`config.mk`:
```
export PLATFORM = ihp-sg13g2
export DESIGN_NAME = pe_frame_driver
export DESIGN_NICKNAME = d
export VERILOG_FILES = /design/src/rtl/pe_frame_driver.sv
export SDC_FILE = /design/constraint.sdc
export NUM_CORES = 1
export LEC_CHECK = 0
export BUFFER_PORTS_ARGS = -buffer_cell sg13g2_buf_2
export CAP_MARGIN = 20
export CORE_ASPECT_RATIO = 0.8
export CORE_UTILIZATION = 60
export CTS_CLUSTER_SIZE = 5
export DETAILED_ROUTE_END_ITERATION = 10
export GPL_ROUTABILITY_DRIVEN = 0
export PLACE_DENSITY = 0.91
export REMOVE_ABC_BUFFERS = 1
export SLEW_MARGIN = 20
export SYNTH_ARGS = -nofsm -noshare
export SYNTH_HDL_FRONTEND = slang
export SYNTH_SLANG_ARGS = --single-unit
```
`constraint.sdc`:
```
create_clock -name Clk -period 3.7 [get_ports Clk]
set_input_delay 0.37 -clock Clk [delete_from_list [all_inputs] [get_ports Clk]]
set_output_delay 0.37 -clock Clk [all_outputs]
set_load 0.03 [all_outputs]
```
`src/rtl/pe_frame_driver.sv`:
```
// Host-side frame driver for the background-removal pe: a sum pass, then a removal pass, results captured for readback.
// Optional running checksum of captured result pixels, built only when PE_DRV_CHECKSUM_EN is defined.
module pe_frame_driver #(
   parameter int NUM_PIXELS = 25,
   parameter int ADDR_W     = 5,
   parameter int TIMEOUT    = 255
) (
   input  logic              Clk,
   input  logic              Reset,
   input  logic              Go,
   input  logic              ld_we,
   input  logic [ADDR_W-1:0] ld_addr,
   input  logic [7:0]        ld_red,
   input  logic [7:0]        ld_green,
   input  logic [7:0]        ld_blue,
   input  logic [ADDR_W-1:0] rd_addr,
   output logic [7:0]        rd_red,
   output logic [7:0]        rd_green,
   output logic [7:0]        rd_blue,
   output logic [7:0]        pe_red,
   output logic [7:0]        pe_green,
   output logic [7:0]        pe_blue,
   output logic              pe_Start_Sum,
   output logic              pe_Start_BgRemoval,
   output logic              pe_Ack,
   input  logic              pe_done,
   input  logic [7:0]        pe_red_out,
   input  logic [7:0]        pe_green_out,
   input  logic [7:0]        pe_blue_out,
   output logic              Busy,
   output logic              Done,
   output logic              Error,
   output logic [15:0]       checksum
);

   typedef enum logic [3:0] {
      S_IDLE, S_SUM_ISSUE, S_SUM_WAIT, S_SUM_ACK,
      S_BG_ISSUE, S_BG_WAIT, S_BG_ACK, S_FRAME_DONE, S_ERR
   } state_t;

   localparam logic [ADDR_W-1:0] LAST_IDX   = ADDR_W'(NUM_PIXELS - 1);
   localparam logic [7:0]        TIMER_LAST = 8'(TIMEOUT - 1);

   state_t              state_q, state_d;
   logic [ADDR_W-1:0]   idx_q, idx_d;
   logic [7:0]          timer_q, timer_d;
   logic                error_q, error_d;
   logic [23:0]         rd_q, rd_d;
   logic                capture;
   logic [23:0]         in_buf_q  [NUM_PIXELS];
   logic [23:0]         res_buf_q [NUM_PIXELS];

   always_comb begin
      state_d = state_q;
      idx_d   = idx_q;
      timer_d = timer_q;
      error_d = error_q;
      capture = 1'b0;
      case (state_q)
         S_IDLE: begin
            if (Go) begin
               state_d = S_SUM_ISSUE;
               idx_d   = '0;
               error_d = 1'b0;
            end
         end
         S_SUM_ISSUE: begin
            timer_d = '0;
            state_d = S_SUM_WAIT;
         end
         S_SUM_WAIT: begin
            if (pe_done) begin
               state_d = S_SUM_ACK;
            end else begin
               timer_d = timer_q + 8'd1;
               if (timer_q == TIMER_LAST) begin
                  state_d = S_ERR;
                  error_d = 1'b1;
               end
            end
         end
         // Ack is held until the pe drops done, so a slow pe never sees a second start early.
         S_SUM_ACK: begin
            if (!pe_done) begin
               if (idx_q == LAST_IDX) begin
                  idx_d   = '0;
                  state_d = S_BG_ISSUE;
               end else begin
                  idx_d   = idx_q + ADDR_W'(1);
                  state_d = S_SUM_ISSUE;
               end
            end
         end
         S_BG_ISSUE: begin
            timer_d = '0;
            state_d = S_BG_WAIT;
         end
         S_BG_WAIT: begin
            if (pe_done) begin
               state_d = S_BG_ACK;
               capture = 1'b1;
            end else begin
               timer_d = timer_q + 8'd1;
               if (timer_q == TIMER_LAST) begin
                  state_d = S_ERR;
                  error_d = 1'b1;
               end
            end
         end
         S_BG_ACK: begin
            if (!pe_done) begin
               if (idx_q == LAST_IDX) begin
                  idx_d   = '0;
                  state_d = S_FRAME_DONE;
               end else begin
                  idx_d   = idx_q + ADDR_W'(1);
                  state_d = S_BG_ISSUE;
               end
            end
         end
         S_FRAME_DONE: if (!Go) state_d = S_IDLE;
         S_ERR:        if (!Go) state_d = S_IDLE;
         default:      state_d = S_IDLE;
      endcase
   end

   always_comb begin
      Busy               = 1'b0;
      pe_Start_Sum       = (state_q == S_SUM_ISSUE);
      pe_Start_BgRemoval = (state_q == S_BG_ISSUE);
      pe_Ack             = (state_q == S_SUM_ACK) || (state_q == S_BG_ACK);
      Done               = (state_q == S_FRAME_DONE);
      Error              = error_q;
      case (state_q)
         S_SUM_ISSUE, S_SUM_WAIT, S_SUM_ACK,
         S_BG_ISSUE, S_BG_WAIT, S_BG_ACK: Busy = 1'b1;
         default:                         Busy = 1'b0;
      endcase
      {pe_red, pe_green, pe_blue} = Busy ? in_buf_q[idx_q] : 24'd0;
      rd_d = (int'(rd_addr) < NUM_PIXELS) ? res_buf_q[rd_addr] : 24'd0;
      {rd_red, rd_green, rd_blue} = rd_q;
   end

   always_ff @(posedge Clk or negedge Reset) begin
      if (!Reset) begin
         state_q <= S_IDLE;
         idx_q   <= '0;
         timer_q <= '0;
         error_q <= 1'b0;
         rd_q    <= '0;
      end else begin
         state_q <= state_d;
         idx_q   <= idx_d;
         timer_q <= timer_d;
         error_q <= error_d;
         rd_q    <= rd_d;
      end
   end

   // Buffers hold frame data only and survive reset.
   always_ff @(posedge Clk) begin
      if (ld_we && (state_q == S_IDLE) && (int'(ld_addr) < NUM_PIXELS))
         in_buf_q[ld_addr] <= {ld_red, ld_green, ld_blue};
      if (capture)
         res_buf_q[idx_q] <= {pe_red_out, pe_green_out, pe_blue_out};
   end

`ifdef PE_DRV_CHECKSUM_EN
   logic [15:0] cksum_q, cksum_d;

   always_comb begin
      cksum_d = cksum_q;
      if ((state_q == S_IDLE) && Go)
         cksum_d = '0;
      else if (capture)
         cksum_d = cksum_q + 16'(pe_red_out) + 16'(pe_green_out) + 16'(pe_blue_out);
   end

   always_ff @(posedge Clk or negedge Reset) begin
      if (!Reset) cksum_q <= '0;
      else        cksum_q <= cksum_d;
   end

   assign checksum = cksum_q;
`else
   assign checksum = 16'd0;
`endif

endmodule

```
==> impl_metrics.yaml, run 1 <==
power:
  power-per-cell-area_nw_per_um2: 362
  total_leakage_power_nw: 4110
  fin_total_pwr_mw: 46.9
  power.ir.vdd_worst_mv: 4.39
setup_path:
  worst-r2r-cell-count: 7
  worst-setup-path-type: "flop to primary output"
  setup.worst_path.start_class: "flop"
  cp_slowest_cell: "sg13g2_buf_1"
  crit_top_cell: "sg13g2_buf_1"
  crit_end: "pe_blue[5]"
  max_stage_delay_ns: 0.35
  cpLargestDelayFamily: "buffers and inverters"
  reg2reg_to: "res_buf_q[0][0]"
  worst_ep_arrival_time_ns: 2.61
  worst-path-stages: 7
  critical_path.endpoint_type: "primary output"
  critPathRequiredTime_ns: 3.33
  r2r_start: "idx_q[3]"
  crit_path_start: "idx_q[1]"
  worstPathBufferInverterCount: 4
  flop_to_flop_setup_slack_ns: 0.78
  cp_cell_sequence: "buf_1, buf_1, buf_1, mux4_1, a221oi_1, a21oi_1, buf_2"
  crit_path_max_fanout: 8
route:
  detailroute.wirelength.metal3_um: 102000
  wl_metal4_um: 16900
  drtPass1Iterations: 5
  route.final.wire_length_um: 239000
  num_vias: 39263
  antenna_left: 0
  wl_metal2_um: 120000
  first_iter_violations: 2903
  route.detailed.drc: 0
  routedWlPerCell_um: 42.0
  vias_per_cell: 6.89
sta:
  finClkSkew_ns: 0.0139
  post-route-period-util_pct: 80.6
  finalMaxSlewViolations: 0
  timing_worst_slew_pin_value_ns: 0.981
  period_minus_slack_ns: 2.98
  number_of_max_fanout_violations_in_the_final_report: 1
  final_hold_viol_count: 0
  setup_viol_count_final: 0
  fmax_mhz: 336
  unrepaired_setup_endpoints_after_global_routing: "no"
  tightest_slew_margin_relative_to_the_limit_pct: 60.9
  fin_tns_setup_ns: 0
logic_synthesis:
  post-synth-top-count-cell: "sg13g2_mux2_1"
  netlist_top_cells_area: "sg13g2_dfrbpq_1, sg13g2_mux2_1, sg13g2_mux4_1"
  ys_dominant_reg_cell: "sg13g2_dfrbpq_1"
  synthDominantAreaCellType: "sg13g2_dfrbpq_1"
  synthesis.instances: 4011
  synth-seq-area-share_pct: 57.3
  mean_instance_size_in_the_synthesized_netlist_um2: 26.5
  synth.top_cell.area_share_pct: 57.3
  yosys-top-cells-count: "sg13g2_mux2_1, sg13g2_dfrbpq_1, sg13g2_buf_1, sg13g2_mux4_1, sg13g2_buf_2"
  synth.cell_area_um2: 106000
  post_synth_num_cell_types: 38
  synth.ff_latch_count: 1242
  yosysWarningCount: 1
cts:
  cts_resized: 0
  tritoncts.num_buffers: 330
  clockRootBuffer: "sg13g2_buf_16"
  worstSkewPairLatency_ns: 0.42
  htree_num_levels: 6
  cts.repair_timing.setup_buffer_count: 0
  ctsLongestPathBuffers: 4
  cts_num_sinks: 1242
  clock_tree_from_tritoncts: "built"
  cts.clk_slew.worst_paths_ns: 0.02
  cts-hold-fix-buffers: 0
placed_design:
  port_buffers: 116
  dpl-instance-area_um2: 114000
  detailedPlacementHpwl_um: 152000
grt:
  first_global_vias: 40610
  global_route.overflow_total: 0
  antenna_violations_before_repair: 1
  gr-usage-all-layers_pct: 14.5
  grt_max_degree: 17
  grt_pass1_wl_um: 350000
floorplan:
  die-area_um2: 208000
  floorplan.initialDensity_pct: 60.4
  floorplan.rows: 99
  io_pins: 133
  core-area_um2: 176000
  die_height_um: 411
  chipWidth_um: 505
  num_tap_cells: 0
final_layout:
  final_layout_size_suffix_gt1_share_pct: 8.84
  finalNetCount: 5758
  area_delta_synth_final_pct: 22.1
  n_antenna_cell: 0
  post-route-cell-area_um2: 130000
worst_hold_path:
  hold_path_class: "input port to flop"
job:
  drv_cap: 0
run_status:
  violations: "max-fanout violations"
  run_status: "complete, but fails checks"
==> power breakdown <==
group          internal, mW  switching [mW]
combinational          3.25            2.85
sequential             21.3           0.928
clock                  13.2            5.33
==> worst min-delay path by stage <==
stage                         to               from  slack (ns)  cells past startpoint
3_3_place_gp    res_buf_q[24][2]   res_buf_q[24][2]        0.29                      2
4_1_cts        res_buf_q[14][21]      pe_red_out[5]        0.07                      2
3_5_place_dp   res_buf_q[24][14]  res_buf_q[24][14]        0.30                      2
6_report       res_buf_q[10][21]      pe_red_out[5]        0.17                      2
2_1_floorplan   in_buf_q[24][20]   in_buf_q[24][20]        0.28                      2
5_1_grt        res_buf_q[14][21]      pe_red_out[5]        0.05                      2
==> cell families (layout without fill, tap and decap cells) <==
kind of cell / count (synthesis) / count (layout) / share of synthesized area (%)
buf+inv: 515 / 991 / 5.32
xor+xnor: 1 / 1 / 0.0137
mux: 1571 / 1571 / 31.3
compound gates: 253 / 253 / 2.52
flops: 1242 / 1242 / 57.3
simple gates: 427 / 427 / 3.54
other cells: 2 / 1216 / 0.0137
==> worst register-to-register path, delay by kind of cell, from the launching register on <==
family	cells	stage delay [ns]
flip-flops	1	0.24
AND/OR/NAND/NOR	3	1.54
buffers and inverters	3	0.77
multiplexers	1	0.25
==> cell type report <==
type | instances | area (µm²)
Sequential cell | 1242 | 60800
Clock buffer | 338 | 15300
Inverter | 26 | 145
Multi-Input combinational cell | 2252 | 39700
Fill cell | 5858 | 46200
Timing Repair Buffer | 627 | 4840
Tie cell | 1216 | 8830
==> cells in the final DEF, fill, tap and decap left out, types with 31 or more instances in the layout <==
cell type	instances
sg13g2_o21ai_1	88
sg13g2_nand2_1	43
sg13g2_a21oi_1	60
sg13g2_dfrbpq_1	1242
sg13g2_nand2b_1	53
sg13g2_tiehi	1200
sg13g2_buf_16	337
sg13g2_nor4_1	31
sg13g2_mux2_1	1333
sg13g2_nor2_1	135
sg13g2_nor2b_1	36
sg13g2_a221oi_1	43
sg13g2_mux4_1	238
sg13g2_buf_2	142
sg13g2_buf_1	480
sg13g2_a22oi_1	43
==> layer usage <==
metal	track usage, %	part of all wire, %	vias up
Metal4	1.63	7.1	45
Metal1	-	-	17960
Metal2	35.5	50	19232
Metal3	22.2	43	2026
Metal5	0.0519	0.20	-
==> sequential cells by signal, indices dropped and copies added, names as in the netlist <==
| register | flops |
|---|---|
| timer_q | 8 |
| rd_q | 24 |
| idx_q | 5 |
| Error | 1 |
| state_q | 4 |
| in_buf_q | 600 |
| res_buf_q | 600 |
==> stage by stage <==
stage	hold slack (ns)	std cells	setup slack [ns]	util, %
6_report	0.171	5701	0.719	73.7
4_1_cts	0.0662	5701	0.702	73.7
3_3_place_gp	0.291	5363	1.05	65.0
5_1_grt	0.0548	5701	0.549	73.7
3_5_place_dp	0.298	5363	0.978	65.0
2_1_floorplan	0.279	4736	-2.62	-
No activity file was read; power rests on OpenSTA's default activity.
==> inputs of run 2 (changes only) <==
- ABC_AREA: unset -> 1
- CORE_UTILIZATION: 60 -> 56
- PLACE_DENSITY: 0.91 -> 0.89
- clock period: 3.7 -> 2.6 ns (I/O delays scaled with it)
==> run 2 against run 1 <==
- setup slack worse by 0.70 ns
- non-clock buffer count is 389 higher
- clock skew is 0.0013 ns higher
- the flow still finishes with violations (max-fanout violations)
- critical path depth is 7 higher
- flip-flop and latch count stayed put
- first-iteration DRC count is 110% higher
- die area is 8.9% higher
- total power is 34% higher
- sequential power is 36% higher
- area after synthesis is 2.4% higher
- global-route usage is 1.5 points higher
==> impl_metrics.yaml, run 2 <==
run_status:
  run_status: "complete, but fails checks"
  violations: "max-fanout violations"
setup_path:
  worst-r2r-cell-count: 11
  critical_path.endpoint_type: "primary output"
  critPathRequiredTime_ns: 2.34
  flop_to_flop_setup_slack_ns: 0.22
  crit_path_max_fanout: 8
  worst-setup-path-type: "flop to primary output"
  worst_ep_arrival_time_ns: 2.32
  setup.worst_path.start_class: "flop"
  crit_path_start: "idx_q[0]"
  r2r_start: "state_q[2]"
logic_synthesis:
  ys_dominant_reg_cell: "sg13g2_dfrbpq_1"
  post_synth_num_cell_types: 30
  netlist_top_cells_area: "sg13g2_dfrbpq_1, sg13g2_o21ai_1, sg13g2_nand2_1"
  synth.top_cell.area_share_pct: 56.0
  post-synth-top-count-cell: "sg13g2_nand2_1"
  mean_instance_size_in_the_synthesized_netlist_um2: 16.3
  synthesis.instances: 6661
  yosysWarningCount: 1
  yosys-top-cells-count: "sg13g2_nand2_1, sg13g2_o21ai_1, sg13g2_dfrbpq_1, sg13g2_nand3_1, sg13g2_inv_1"
  synth-seq-area-share_pct: 56.0
  synthDominantAreaCellType: "sg13g2_dfrbpq_1"
  synth.ff_latch_count: 1242
  synth.cell_area_um2: 109000
power:
  total_leakage_power_nw: 4870
  power.ir.vdd_worst_mv: 10.7
  power-per-cell-area_nw_per_um2: 476
final_layout:
  largestRegisters: "in_buf_q (600), res_buf_q (600), rd_q (24)"
  post-route-util_pct: 69.1
  final-instance-count-excl-fill: 8573
  finalNetCount: 8630
  n_antenna_cell: 0
  post-route-cell-area_um2: 132000
  area_delta_synth_final_pct: 21.7
  final_cell_mix: "sg13g2_nand2_1, sg13g2_o21ai_1, sg13g2_dfrbpq_1"
  mostFrequentLayoutCell: "sg13g2_nand2_1"
  final_layout_size_suffix_gt1_share_pct: 7.36
placed_design:
  place_worst_setup_slack_ns: 0.368
  dpl-instance-area_um2: 117000
  port_buffers: 116
  detailedPlacementHpwl_um: 183000
  dp.cells: 8223
sta:
  post-route-period-util_pct: 99.1
  finClkSkew_ns: 0.0152
  final_hold_viol_count: 0
  timing_worst_slew_pin_value_ns: 0.636
  worst_slack_ns: 0.0235
  fmax_mhz: 388
  period_minus_slack_ns: 2.58
  number_of_max_fanout_violations_in_the_final_report: 1
  tightest_slew_margin_relative_to_the_limit_pct: 74.7
  unrepaired_setup_endpoints_after_global_routing: "yes"
  fin_tns_setup_ns: 0
  setup_viol_count_final: 0
  finalMaxSlewViolations: 0
floorplan:
  die-area_um2: 226000
  floorplan.rows: 103
  num_tap_cells: 0
  die_height_um: 429
  core-area_um2: 192000
  chipWidth_um: 528
  floorplan.initialDensity_pct: 56.8
  io_pins: 133
job:
  drv_cap: 0
route:
  drtPass1Iterations: 5
  antenna_left: 0
  route.final.wire_length_um: 290000
  detailroute.wirelength.metal3_um: 123000
  wl_metal4_um: 39900
  route.detailed.drc: 0
  wl_metal2_um: 124000
  vias_per_cell: 6.81
  first_iter_violations: 6115
  routedWlPerCell_um: 33.8
  num_vias: 58393
grt:
  grt_pass1_wl_um: 429000
  global_route.overflow_total: 0
  first_global_vias: 55010
  gr-usage-all-layers_pct: 16.0
  grt_max_degree: 17
  antenna_violations_before_repair: 0
cts:
  clock_tree_from_tritoncts: "built"
  worstSkewPairLatency_ns: 0.43
  tritoncts.num_buffers: 330
  cts_num_sinks: 1242
  htree_num_levels: 6
  clockRootBuffer: "sg13g2_buf_16"
  ctsLongestPathBuffers: 4
  cts.clk_slew.worst_paths_ns: 0.02
worst_hold_path:
  worst_hold_start: "pe_blue_out[7]"
  min_delay_path_depth: 3
  hold_path_class: "input port to flop"
==> run 2: path summary, 6_finish.rpt <==
| check | endpoint |
|---|---|
| worst max-delay path | pe_blue[3] |
| worst min-delay path | res_buf_q[21][7] |
| worst max register to register | res_buf_q[15][11] |
| worst min register to register | res_buf_q[17][19] |
| max in group asynchronous | timer_q[7] |
| min in group asynchronous | rd_q[13] |
==> run 2: timing repair <==
item,CTS,global route
gates resized for setup,10,38
hold buffers,7,0
endpoints found under the hold margin,10,0
pin swaps,0,2
endpoints found under the setup margin,20,23
setup buffers,1,4
==> run 2: layer usage <==
| metal | track usage (%) | part of all wire, % | vias to the layer above |
|---|---|---|---|
| Metal2 | 37.8 | 43 | 27018 |
| Metal5 | 0.141 | 0.87 | - |
| Metal4 | 2.91 | 14 | 285 |
| Metal1 | - | - | 25675 |
| Metal3 | 24.6 | 43 | 5415 |
==> run 2: logic make-up (layout without fill, tap and decap cells) <==
kind of cell	count (synthesis)	after routing	synth area share (%)
compound gates	1882	1882	16.0
xor+xnor	3	3	0.0401
buf+inv	959	1657	9.48
flops	1242	1242	56.0
other cells	2	1216	0.0134
simple gates	2573	2573	18.5
==> run 2: worst max-delay path, stage by stage, from the launching register on <==
cell	delay, ns
sg13g2_dfrbpq_1	0.28
sg13g2_inv_1	0.15
sg13g2_nor2_2	0.18
sg13g2_buf_8	0.15
sg13g2_buf_2	0.16
sg13g2_buf_2	0.17
sg13g2_nand2_1	0.10
sg13g2_nand3_1	0.08
sg13g2_nor2b_1	0.06
sg13g2_nor2_1	0.08
sg13g2_nand2_1	0.07
sg13g2_o21ai_1	0.07
sg13g2_nor2_1	0.10
sg13g2_nor2_1	0.10
sg13g2_buf_2	0.15
==> run 2: stage by stage <==
| step | hold slack, ns | total power [mW] |
|---|---|---|
| detailed placement | 0.279 | 35.7 |
| CTS | 0.00554 | 62.4 |
| finish | 0.0889 | 63.0 |
| global route | 0.0246 | 64.2 |
| floorplan | 0.266 | 33.3 |
| global placement | 0.274 | 35.4 |
==> run 2: layout make-up <==
cell class	count	area (µm²)
sequential	1242	60800
fill	7484	59200
multi-input combinational	4458	37600
clock buffer	338	15300
tie	1216	8830
timing repair buffer	1016	8120
inverter	303	1680
==> run 2: power by group <==
part | internal, mW | switching (mW)
combinational | 1.81 | 4.43
sequential | 29.2 | 1.03
clock | 18.8 | 7.69
total | 49.9 | 13.2
